File: src/rtl/uart_tx_fifo.sv
// Circular transmit FIFO feeding the UART transmitter with a REQ/BUSY handshake.
// Optional sticky overflow flag (ovf/ovf_clr) compiled in with `UART_TX_FIFO_OVF_EN.
module uart_tx_fifo #(
  parameter int WORD_LENGTH = 8,
  parameter int DEPTH       = 16,
  parameter int AW          = $clog2(DEPTH)
) (
  input  logic                   t_clk,
  input  logic                   t_rst,
  input  logic                   wr_en,
  input  logic [WORD_LENGTH-1:0] wr_data,
  output logic                   full,
  output logic                   empty,
  output logic [AW:0]            count,
  output logic                   UART_Tx_RQST,
  output logic [WORD_LENGTH-1:0] Tx_DATA,
  input  logic                   UART_Tx_READY_BUSY
`ifdef UART_TX_FIFO_OVF_EN
  ,
  output logic                   ovf,
  input  logic                   ovf_clr
`endif
);

  typedef enum logic [1:0] {IDLE, REQ, BUSY} state_t;

  localparam logic [AW:0] FULL_CNT = (AW+1)'(DEPTH);

  state_t                 state;
  logic [WORD_LENGTH-1:0] mem [DEPTH];
  logic [AW-1:0]          wr_ptr, rd_ptr;
  logic                   push, pop;

  assign full  = (count == FULL_CNT);
  assign empty = (count == '0);
  assign push  = wr_en && !full;
  assign pop   = (state == IDLE) && !empty && UART_Tx_READY_BUSY;

  // Storage carries no reset; stale words are unreachable once count is cleared.
  always_ff @(posedge t_clk)
    if (push) mem[wr_ptr] <= wr_data;

  always_ff @(posedge t_clk or negedge t_rst) begin
    if (!t_rst) begin
      wr_ptr <= '0;
      rd_ptr <= '0;
      count  <= '0;
    end else begin
      if (push) wr_ptr <= wr_ptr + AW'(1);
      if (pop)  rd_ptr <= rd_ptr + AW'(1);
      case ({push, pop})
        2'b10:   count <= count + (AW+1)'(1);
        2'b01:   count <= count - (AW+1)'(1);
        default: ;
      endcase
    end
  end

  always_ff @(posedge t_clk or negedge t_rst) begin
    if (!t_rst) begin
      state        <= IDLE;
      UART_Tx_RQST <= 1'b0;
      Tx_DATA      <= '0;
    end else begin
      case (state)
        IDLE: if (pop) begin
          Tx_DATA      <= mem[rd_ptr];
          UART_Tx_RQST <= 1'b1;
          state        <= REQ;
        end
        // Transmitter going busy is the acceptance of the held word.
        REQ: if (!UART_Tx_READY_BUSY) begin
          UART_Tx_RQST <= 1'b0;
          state        <= BUSY;
        end
        BUSY: if (UART_Tx_READY_BUSY) state <= IDLE;
        default: state <= IDLE;
      endcase
    end
  end

`ifdef UART_TX_FIFO_OVF_EN
  always_ff @(posedge t_clk or negedge t_rst) begin
    if (!t_rst)             ovf <= 1'b0;
    else if (wr_en && full) ovf <= 1'b1;
    else if (ovf_clr)       ovf <= 1'b0;
  end
`endif

endmodule

File: config.mk
export PLATFORM = asap7
export DESIGN_NAME = uart_tx_fifo
export DESIGN_NICKNAME = d
export VERILOG_FILES = /design/src/rtl/uart_tx_fifo.sv
export SDC_FILE = /design/constraint.sdc
export NUM_CORES = 1
export LEC_CHECK = 0
export ABC_AREA = 1
export BUFFER_PORTS_ARGS = -buffer_cell BUFx4_ASAP7_75t_R
export CAP_MARGIN = 20
export CORE_MARGIN = 1
export CORE_UTILIZATION = 41
export CORNER = TC
export DETAILED_ROUTE_END_ITERATION = 16
export GPL_TIMING_DRIVEN = 0
export HOLD_SLACK_MARGIN = 15.0
export PLACE_DENSITY = 0.64
export SLEW_MARGIN = 15
export SYNTH_ARGS = -nofsm -noshare
export SYNTH_HDL_FRONTEND = slang
export SYNTH_SLANG_ARGS = --single-unit
File: constraint.sdc
# times in ps, capacitances in fF
create_clock -name t_clk -period 660 [get_ports t_clk]
set_input_delay 99 -clock t_clk [delete_from_list [all_inputs] [get_ports t_clk]]
set_output_delay 99 -clock t_clk [all_outputs]
set_load 0.5 [all_outputs]
==> flow_metrics.tcl, run 1 <==
set metrics [dict create \
    grt_usage_pct 9.05 \
    place_hpwl_mm 1.72 \
    clock_path_buffers 2 \
    drive_gt1_share_pct 35.2 \
    layout_min_cycle_time_ps 357 \
    die_area_um2 330 \
    fin_nets 871 \
    num_rows 59 \
    totalNegativeSetupSlack_ps 0 \
    post-synth-top-area-cell "DFFHQNx1" \
    worst_slew_pin_slew_ps 102 \
    crit_path_end_kind "flip-flop" \
    cts.sinks 152 \
    wl_per_cell_um 2.43 \
    synthSimpleGateAreaFrac_pct 20.0 \
    cp.arrival_ps 428 \
    synth_area_leaders "DFFHQNx1 (35%), OA21x2 (11%), NAND2x1 (9.9%)" \
    synth_cells 788 \
    wl_mm 2.40 \
    cpPeakStageDelay_ps 78 \
    post_drt_via_cell_ratio 7.20 \
    num_antenna_cells 0 \
    synth.distinct_cells 32 \
    grt_pass1_wl_mm 3.58 \
    crit_path_cell_trace "AND2x2, NAND2x2, OAI21x1, INVx4, AND3x4, NAND2x2, BUFx6f, NAND2x1, OA21x2" \
    synth-seq-area-share_pct 43.4 \
    slowest_stage "DFFASRHQNx1" \
    synth.ff_latch_count 152 \
    power_density_nw_per_um2 13500 \
    cp_top_family "simple AND/OR/NAND/NOR gates" \
    netlist_area_um2 107 \
    outcome "finished, final reports clean" \
    final_util_pct 46.6 \
    worst_ep_required_time_ps 731 \
    fillCellCount 1319 \
    synth_compound_area_share_pct 28.1 \
    path_buf_inv 2 \
    syn_avg_cell_area_um2 0.136 \
    synth_top_flop_cell "DFFHQNx1" \
    cts_resized 0 \
    grt_max_degree 25 \
    max_slew_margin_pct 68.1 \
    vias 7115 \
    synthArstFlopShare_pct 15.8 \
    power_frac_seq_pct 37.1 \
    synthXorXnorAreaFrac_pct 1.65 \
    synth_commonest_cells "DFFHQNx1 (128), NAND2x1 (121), AO21x1 (118), OA21x2 (114), NOR2x1 (41)" \
    cts_tree "done" \
    cts.clk_slew.worst_paths_ps 17 \
    cts-buffers-inserted 17 \
    drc 0 \
    first_pass_iters 3 \
    maxCapViolations 0 \
    yosysMostFrequentCell "DFFHQNx1" \
    finalSetupViolations 0 \
    grt_pass1_vias 6312 \
    clockPowerShare_pct 15.8 \
    die_w_um 18.2 \
    start_util_pct 41.8 \
    clock_latency_ps 86 \
    portBuffers 27 \
    synth_fa_ha_area_share_pct 0.313 \
    peakVddDrop_v 0.00398 \
    finalHoldViolCount 0 \
    gp_congestion 0.598 \
    ant_nets 0 \
    root_buffer "BUFx4" \
    cp_max_fo 10 \
    path_class "reg -> reg" \
    synth_top_cell_area_share_pct 34.9 \
    yosys_warnings 1 \
    fin_crit_sh_pct 54.0 \
    core_area_um2 256 \
    cts_max_level 4 \
    power.internal_mw 1.05 \
    max_freq_mhz 2800 \
    start_kind "flip-flop" \
    rsz0062_at_grt "false" \
    synth_comb_area_leader "compound AO/OA/AOI/OAI gates" \
    first_iter_violations 150 \
    io_pins 28 \
    switching_share_pct 35.1 \
    holdCritPathClass "in -> async" \
    slew_viol_final 0 \
    fin_skew_ps 6.53 \
    areaGrowthSynthToFinish_pct 11.6 \
    combPwrFrac_pct 47.1 \
    dp_cells 956 \
    p_leak_nw 97.7 \
    overflow 0 \
    p_sw_uw 568 \
    cp_common_cell "NAND2x2" \
    dieHeight_um 18.2 \
    final_cells 988 \
]
## through the flow
step,setup slack [ps],power (mW),hold WS (ps),instance area (um2)
2_1_floorplan,328,1.25,56.4,108
3_3_place_gp,291,1.37,63.4,114
4_1_cts,302,1.62,20.1,119
6_report,303,1.62,34.2,120
5_1_grt,294,1.67,29.8,120
3_5_place_dp,293,1.37,63.3,114
## power groups by stage
| stage | Sequential (mW) | Clock [mW] | Combinational, mW |
|---|---|---|---|
| finish | 0.601 | 0.256 | 0.762 |
| global route | 0.608 | 0.266 | 0.794 |
| CTS | 0.601 | 0.258 | 0.762 |
| detailed placement | 0.610 | 0 | 0.759 |
| global placement | 0.611 | 0 | 0.756 |
| floorplan | 0.597 | 0 | 0.651 |
## layer usage
| metal | GRT usage, % | routed length, um | up-vias |
|---|---|---|---|
| M4 | 2.41 | 191 | 26 |
| M6 | 0 | 0 | 0 |
| M2 | 22.0 | 998 | 4037 |
| M5 | 1.58 | 27 | 0 |
| M3 | 18.2 | 1180 | 320 |
| M7 | 0 | 0 | - |
| M1 | - | - | 2732 |
## cell type report
type	instances	area [um2]	area share [%]
flip-flops and latches	152	46.4	38.8
tie cells	24	1.05	0.878
plain buffers	55	5.15	4.31
multi-input cells	540	53.6	44.9
inverters	40	1.81	1.51
clock buffers	23	4.48	3.75
well taps	118	3.44	2.88
clock inverters	8	0.714	0.598
repair buffers	28	2.83	2.37
## what timing repair did
| action | in CTS | in global routing |
|---|---|---|
| endpoints found under the hold margin | 0 | 3 |
| setup buffers | 0 | 0 |
| hold buffers | 0 | 1 |
## cell usage in the layout (no fill, tap or decap), drive strengths merged
cell type	instances
NAND2	137
DFFHQN	128
AO21	124
OA21	114
BUF	106
INV	48
NOR2	42
AOI21	36
AND2	30
DFFASRHQN	24
TIEHI	24
XOR2	11
AND3	9
OR3	8
OA22	8
OAI21	7
AO221	5
AOI22	4
NAND3	2
MAJ	1
OR2	1
FA	1
## worst paths after layout
check                                       start                endpoint  slack, ps  depth (start not counted)
setup / recovery             count[3]$_DFFE_PN0P_     mem[3][5]$_DFFE_PP_        303                          9
hold / removal                              t_rst    count[2]$_DFFE_PN0P_         34                          2
setup reg to reg             count[3]$_DFFE_PN0P_     mem[3][5]$_DFFE_PP_        303                          9
hold reg to reg            Tx_DATA[4]$_DFFE_PN0P_  Tx_DATA[4]$_DFFE_PN0P_         62                          1
max in group asynchronous                   t_rst  Tx_DATA[5]$_DFFE_PN0P_        595                          2
min in group t_clk             UART_Tx_READY_BUSY    state[0]$_DFFE_PN0P_         46                          2
## registers in the layout (all words and copies together), names as in the netlist
register and cells:
Tx_DATA 8, count 5, wr_ptr 4, state 2, rd_ptr 4, UART_Tx_RQST 1, mem 128
## logic make-up after synthesis
family / after synthesis
other: 1
xor gates and xnor gates: 11
adders and majority gates: 2
and+or+nand+nor: 229
buffers and inverters: 95
DFF: 152
AOI/OAI and AO/OA: 298
(Power assumes the default switching activity.)
==> run 2, diff against run 1 <==
Settings changed: PLACE_DENSITY 0.64 to 0.66.
Clock period 660 ps to 320 ps, I/O delays scaled along.
==> flow_metrics.tcl, run 2 (same netlist as run 1, synthesis figures left out) <==
set metrics [dict create \
    cts-buffers-inserted 17 \
    top_regs "mem (128), Tx_DATA (8), count (5)" \
    cp.arrival_ps 376 \
    start_util_pct 41.8 \
    first_pass_iters 4 \
    grt_util_m4_pct 2.09 \
    gr-max-usage-layer "M2" \
    wl_m2_um 983 \
    ant_nets 0 \
    finalHoldViolCount 0 \
    clock_latency_ps 87 \
    num_rows 59 \
    final_cell_mix "DFFHQNx1 (128), NAND2x1 (121), AO21x1 (118), OA21x2 (114), BUFx2 (59)" \
    maxCapViolations 0 \
    route.m3.wl_mm 1.21 \
    drc 0 \
    fin_crit_sh_pct 97.1 \
    path_class "reg -> reg" \
    worst_ep_required_time_ps 385 \
    start_kind "flip-flop" \
    fillCellCount 1268 \
    grt_max_degree 25 \
    clock_path_buffers 2 \
    cpPeakStageDelay_ps 65 \
    num_antenna_cells 0 \
    rsz0062_at_grt "false" \
    regToRegSetupSlack_ps 9 \
    p_leak_nw 106 \
    place_hpwl_mm 1.69 \
    vias 7197 \
    largest_reg_flops 128 \
    portBuffers 27 \
    fin_nets 918 \
    final_common_cell "DFFHQNx1" \
    cts_tree "done" \
    totalNegativeSetupSlack_ps 0 \
    max_slew_margin_pct 65.5 \
    grt_pass1_vias 6415 \
    max_freq_mhz 3220 \
    outcome "finished, final reports clean" \
    first_iter_violations 113 \
    areaGrowthSynthToFinish_pct 16.9 \
    wl_per_cell_um 2.34 \
    drive_gt1_share_pct 38.6 \
    worst_slew_pin_slew_ps 110 \
    overflow 0 \
    holdCritPathClass "in -> reg" \
    grt_pass1_wl_mm 3.61 \
    gp_congestion 0.601 \
    use_m3_pct 18.7 \
    die_area_um2 330 \
    cts.sinks 152 \
    fin_skew_ps 6.98 \
    crit_path_cell_trace "AND2x4, NAND2x2, OAI21x1, BUFx6f, NAND2x2, BUFx4f, XOR2x2, XOR2x2, OA21x2" \
    wl_mm 2.42 \
    slowest_stage "DFFASRHQNx1" \
    dieHeight_um 18.2 \
    die_w_um 18.2 \
    wl_m4_um 190 \
    grt_usage_pct 9.06 \
    layout_min_cycle_time_ps 311 \
    whs_ps 18.7 \
    cts.clk_slew.worst_paths_ps 16 \
    slew_viol_final 0 \
    post_drt_via_cell_ratio 6.95 \
    root_buffer "BUFx4" \
    finalSetupViolations 0 \
    core_area_um2 256 \
    use_m2_pct 21.5 \
    largest-register "mem" \
    io_pins 28 \
    crit_path_end_kind "flip-flop" \
    cts_max_level 4 \
    power_density_nw_per_um2 28000 \
    cp_max_fo 6 \
    peakVddDrop_v 0.0111 \
]
## run 2: cell types whose count changed in the layout (fill, tap and decap cells not counted), moves of 2 or more
cell	before	now
INVx3	4	2
BUFx3	3	23
BUFx6f	12	14
BUFx10	18	20
BUFx24	1	4
BUFx2	38	59
## run 2: where the power goes
part / switching (mW) / internal (mW) / total, mW
clock network: 0.239 / 0.412 / 0.651
registers: 0.194 / 1.04 / 1.24
logic: 0.762 / 0.862 / 1.62
total: 1.19 / 2.32 / 3.51
## run 2: per-stage QoR
step                power, mW  worst slack (ps)  area (um2)  util (%)  cells
finish                   3.51              9.12         125      48.8   1036
global route             3.61              2.14         125      48.8   1036
CTS                      3.50            -0.240         124      48.4   1023
detailed placement       2.82             -29.6         114      44.6    956
global placement         2.82             -27.0         114      44.6    956
floorplan                2.58             -6.91         108         -    811
## run 2: repair_timing
action / in CTS / in global routing
setup buffers: 17 / 8
hold buffers: 17 / 6
setup endpoints to repair: 132 / 68
hold endpoints to repair: 69 / 20
gates cloned: 1 / 1
resized for setup: 1 / 1
pin swaps: 6 / 8
## run 2: worst paths after layout
path	from	to	depth (start not counted)
max in group asynchronous	t_rst	rd_ptr[3]$_DFFE_PN0P_	4
worst min-delay path	UART_Tx_READY_BUSY	state[1]$_DFFE_PN0P_	4
worst max-delay path	count[3]$_DFFE_PN0P_	count[1]$_DFFE_PN0P_	9
min in group asynchronous	t_rst	count[1]$_DFFE_PN0P_	4
worst max register to register	count[3]$_DFFE_PN0P_	count[1]$_DFFE_PN0P_	9
worst min register to register	Tx_DATA[1]$_DFFE_PN0P_	Tx_DATA[1]$_DFFE_PN0P_	1
## run 2: final cells by class
class	instances	area, um2	share of cell area, %
tie	24	1.05	0.839
tap	118	3.44	2.75
multi-input combinational	540	53.7	42.9
clock buffer	26	6.05	4.83
timing repair inverter	1	0.0583	0.0466
buffer	53	4.86	3.88
sequential	152	46.4	37.1
timing repair buffer	76	6.95	5.56
clock inverter	6	0.831	0.664
inverter	40	1.82	1.46
## run 2: worst max-delay path: cells and delay by family, from the launching register on
kind / cells / cell delay [ps]
flops: 1 / 65
compound gates: 2 / 53
xor+xnor: 2 / 60
buf+inv: 2 / 57
simple gates: 3 / 55
## run 2: routing by layer
layer	up-vias	part of all wire [%]
M4	41	7.8
M5	0	1.5
M2	4022	41
M6	0	0
M7	-	0
M1	2827	-
M3	307	50
==> run 3, diff against run 2 <==
Settings changed: ABC_AREA 1 to unset.
==> flow_metrics.tcl, run 3 <==
set metrics [dict create \
    netlist_area_um2 107 \
    fin_nets 915 \
    p_leak_nw 102 \
    die_area_um2 330 \
    path_class "reg -> reg" \
    start_util_pct 41.8 \
    grt_usage_pct 8.85 \
    cts_tree "done" \
    largest_reg_flops 128 \
    root_buffer "BUFx4" \
    vias 7255 \
    synth-seq-area-share_pct 43.3 \
    synth_area_leaders "DFFHQNx1 (35%), NOR2x1 (11%), AO21x1 (8.8%)" \
    start_kind "flip-flop" \
    die_w_um 18.2 \
    areaGrowthSynthToFinish_pct 15.8 \
    synth_commonest_cells "NOR2x1 (133), DFFHQNx1 (128), AO21x1 (108), INVx1 (86), NAND2x1 (68)" \
    synth_top_flop_cell "DFFHQNx1" \
    rsz0062_at_grt "true" \
    final_cells 1033 \
    first_pass_iters 4 \
    outcome "finished, final reports clean" \
    crit_path_cell_trace "AND4x2, AO21x1, BUFx6f, NOR2x2, MAJx2, FAx1, INVx1, AND3x1, AO21x1, XNOR2x2" \
    cts_max_level 4 \
    totalNegativeSetupSlack_ps 0 \
    cp_common_cell "AO21x1" \
    path_buf_inv 2 \
    gp_congestion 0.591 \
    holdCritPathClass "in -> async" \
    placed_area_um2 114 \
    clock_latency_ps 84 \
    crit_path_end_kind "flip-flop" \
    cts-buffers-inserted 17 \
    cp.arrival_ps 382 \
    worst_slew_pin_slew_ps 111 \
    regArea_um2 46.4 \
    cts.sinks 152 \
    cpPeakStageDelay_ps 62 \
    fin_crit_sh_pct 99.1 \
    synth_cells 793 \
    num_antenna_cells 0 \
    io_pins 28 \
    synth.distinct_cells 34 \
    dp_cells 961 \
    stdcell_area_um2 124 \
    max_freq_mhz 3150 \
    finalHoldViolCount 0 \
    cp_max_fo 3 \
    max_slew_margin_pct 65.4 \
    fillCellCount 1262 \
    slew_viol_final 0 \
    synthArstFlopShare_pct 15.8 \
    finalSetupViolations 0 \
    peakVddDrop_v 0.00978 \
    post_drt_via_cell_ratio 7.02 \
    wl_per_cell_um 2.26 \
    clock_path_buffers 2 \
    whs_ps 29.6 \
    multi_input_area_um2 50.2 \
    fin_skew_ps 5.60 \
    top_regs "mem (128), Tx_DATA (8), count (5)" \
    drc 0 \
    post-synth-top-area-cell "DFFHQNx1" \
    synth.ff_latch_count 152 \
    ant_nets 0 \
    drive_gt1_share_pct 33.3 \
    first_iter_violations 191 \
    power_density_nw_per_um2 27700 \
    num_rows 59 \
    core_area_um2 256 \
    synth_top_cell_area_share_pct 34.9 \
    final_cell_mix "NOR2x1 (128), DFFHQNx1 (128), AO21x1 (108), INVx1 (87), NAND2x1 (68)" \
    wl_mm 2.34 \
    maxCapViolations 0 \
    yosys_warnings 1 \
    slowest_stage "DFFASRHQNx1" \
    dieHeight_um 18.2 \
    cts.clk_slew.worst_paths_ps 16 \
    largest-register "mem" \
    portBuffers 27 \
    syn_avg_cell_area_um2 0.135 \
    grt_max_degree 25 \
    overflow 0 \
    grt_pass1_wl_mm 3.55 \
    layout_min_cycle_time_ps 317 \
    worst_ep_required_time_ps 385 \
    yosysMostFrequentCell "NOR2x1" \
    grt_pass1_vias 6617 \
    cp_top_family "simple AND/OR/NAND/NOR gates" \
    place_hpwl_mm 1.63 \
]
==> run 3: changes by cell type after synthesis, sizes merged, moves of 7 or more <==
cell / before / now
OA33: 0 / 16
OA22: 8 / 0
AO21: 124 / 131
AND5: 0 / 9
XOR2: 11 / 2
INV: 40 / 87
XNOR2: 0 / 10
BUF: 55 / 63
OA21: 114 / 2
AND2: 30 / 7
NOR2: 42 / 133
OA211: 0 / 64
AOI21: 36 / 20
NAND2: 137 / 68
==> run 3: worst paths after layout <==
kind / start / to / slack (ps) / cells past startpoint
setup / recovery: count[0]$_DFFE_PN0P_ / count[3]$_DFFE_PN0P_ / 3 / 10
hold / removal: t_rst / Tx_DATA[4]$_DFFE_PN0P_ / 30 / 4
setup reg to reg: count[0]$_DFFE_PN0P_ / count[3]$_DFFE_PN0P_ / 3 / 10
hold reg to reg: Tx_DATA[5]$_DFFE_PN0P_ / Tx_DATA[5]$_DFFE_PN0P_ / 58 / 1
max in group asynchronous: t_rst / Tx_DATA[7]$_DFFE_PN0P_ / 255 / 4
min in group t_clk: wr_data[3] / mem[4][3]$_DFFE_PP_ / 32 / 4
==> run 3: cell type report <==
class                   count  area share, %
inverters                  87           3.08
multi-input cells         490           40.5
repair buffers             68           4.97
plain buffers              62           5.54
clock inverters             2         0.0941
clock buffers              30           4.77
tie cells                  24          0.847
well taps                 118           2.78
flip-flops and latches    152           37.4
==> run 3: timing repair <==
action                     CTS  global route
hold endpoints to repair    75            18
pin swaps                   10             3
gates resized for setup      9             0
setup endpoints to repair    3            49
setup buffers               10             7
hold buffers                18             6
==> run 3: routing by layer <==
metal  share of wire (%)  wire, um  vias to the layer above  global-route usage [%]
M1                     -         -                     2834                       -
M2                    42       974                     4007                    21.6
M3                    49      1140                      371                    17.5
M4                   7.7       180                       43                    2.10
M5                   1.9        44                        0                    1.96
M6                     0         0                        0                       0
M7                     0         0                        -                       0
==> run 3: cell families after synthesis <==
logic type	share of synthesized area [%]
compound gates	23.3
simple gates	21.1
flops	43.3
buf+inv	10.0
xor+xnor	1.80
fa+ha+maj	0.313
other cells	0.0408
==> run 3: worst min-delay path, stage by stage <==
cell	delay, ps
BUFx2	13
BUFx2	15
BUFx4	21
BUFx2	52
==> run 3: through the flow <==
| step | power (mW) | setup slack (ps) | util (%) |
|---|---|---|---|
| global placement | 2.80 | -34.7 | 44.6 |
| finish | 3.43 | 2.83 | 48.4 |
| CTS | 3.43 | -11.7 | 48.0 |
| detailed placement | 2.81 | -37.8 | 44.6 |
| floorplan | 2.58 | -19.1 | - |
| global route | 3.54 | -7.54 | 48.4 |
==> run 3: power breakdown <==
group | switching [mW] | internal (mW) | leakage [nW]
registers | 0.237 | 1.10 | 33.9
clock network | 0.215 | 0.380 | 8.88
logic | 0.682 | 0.817 | 59.0
total | 1.13 | 2.30 | 102
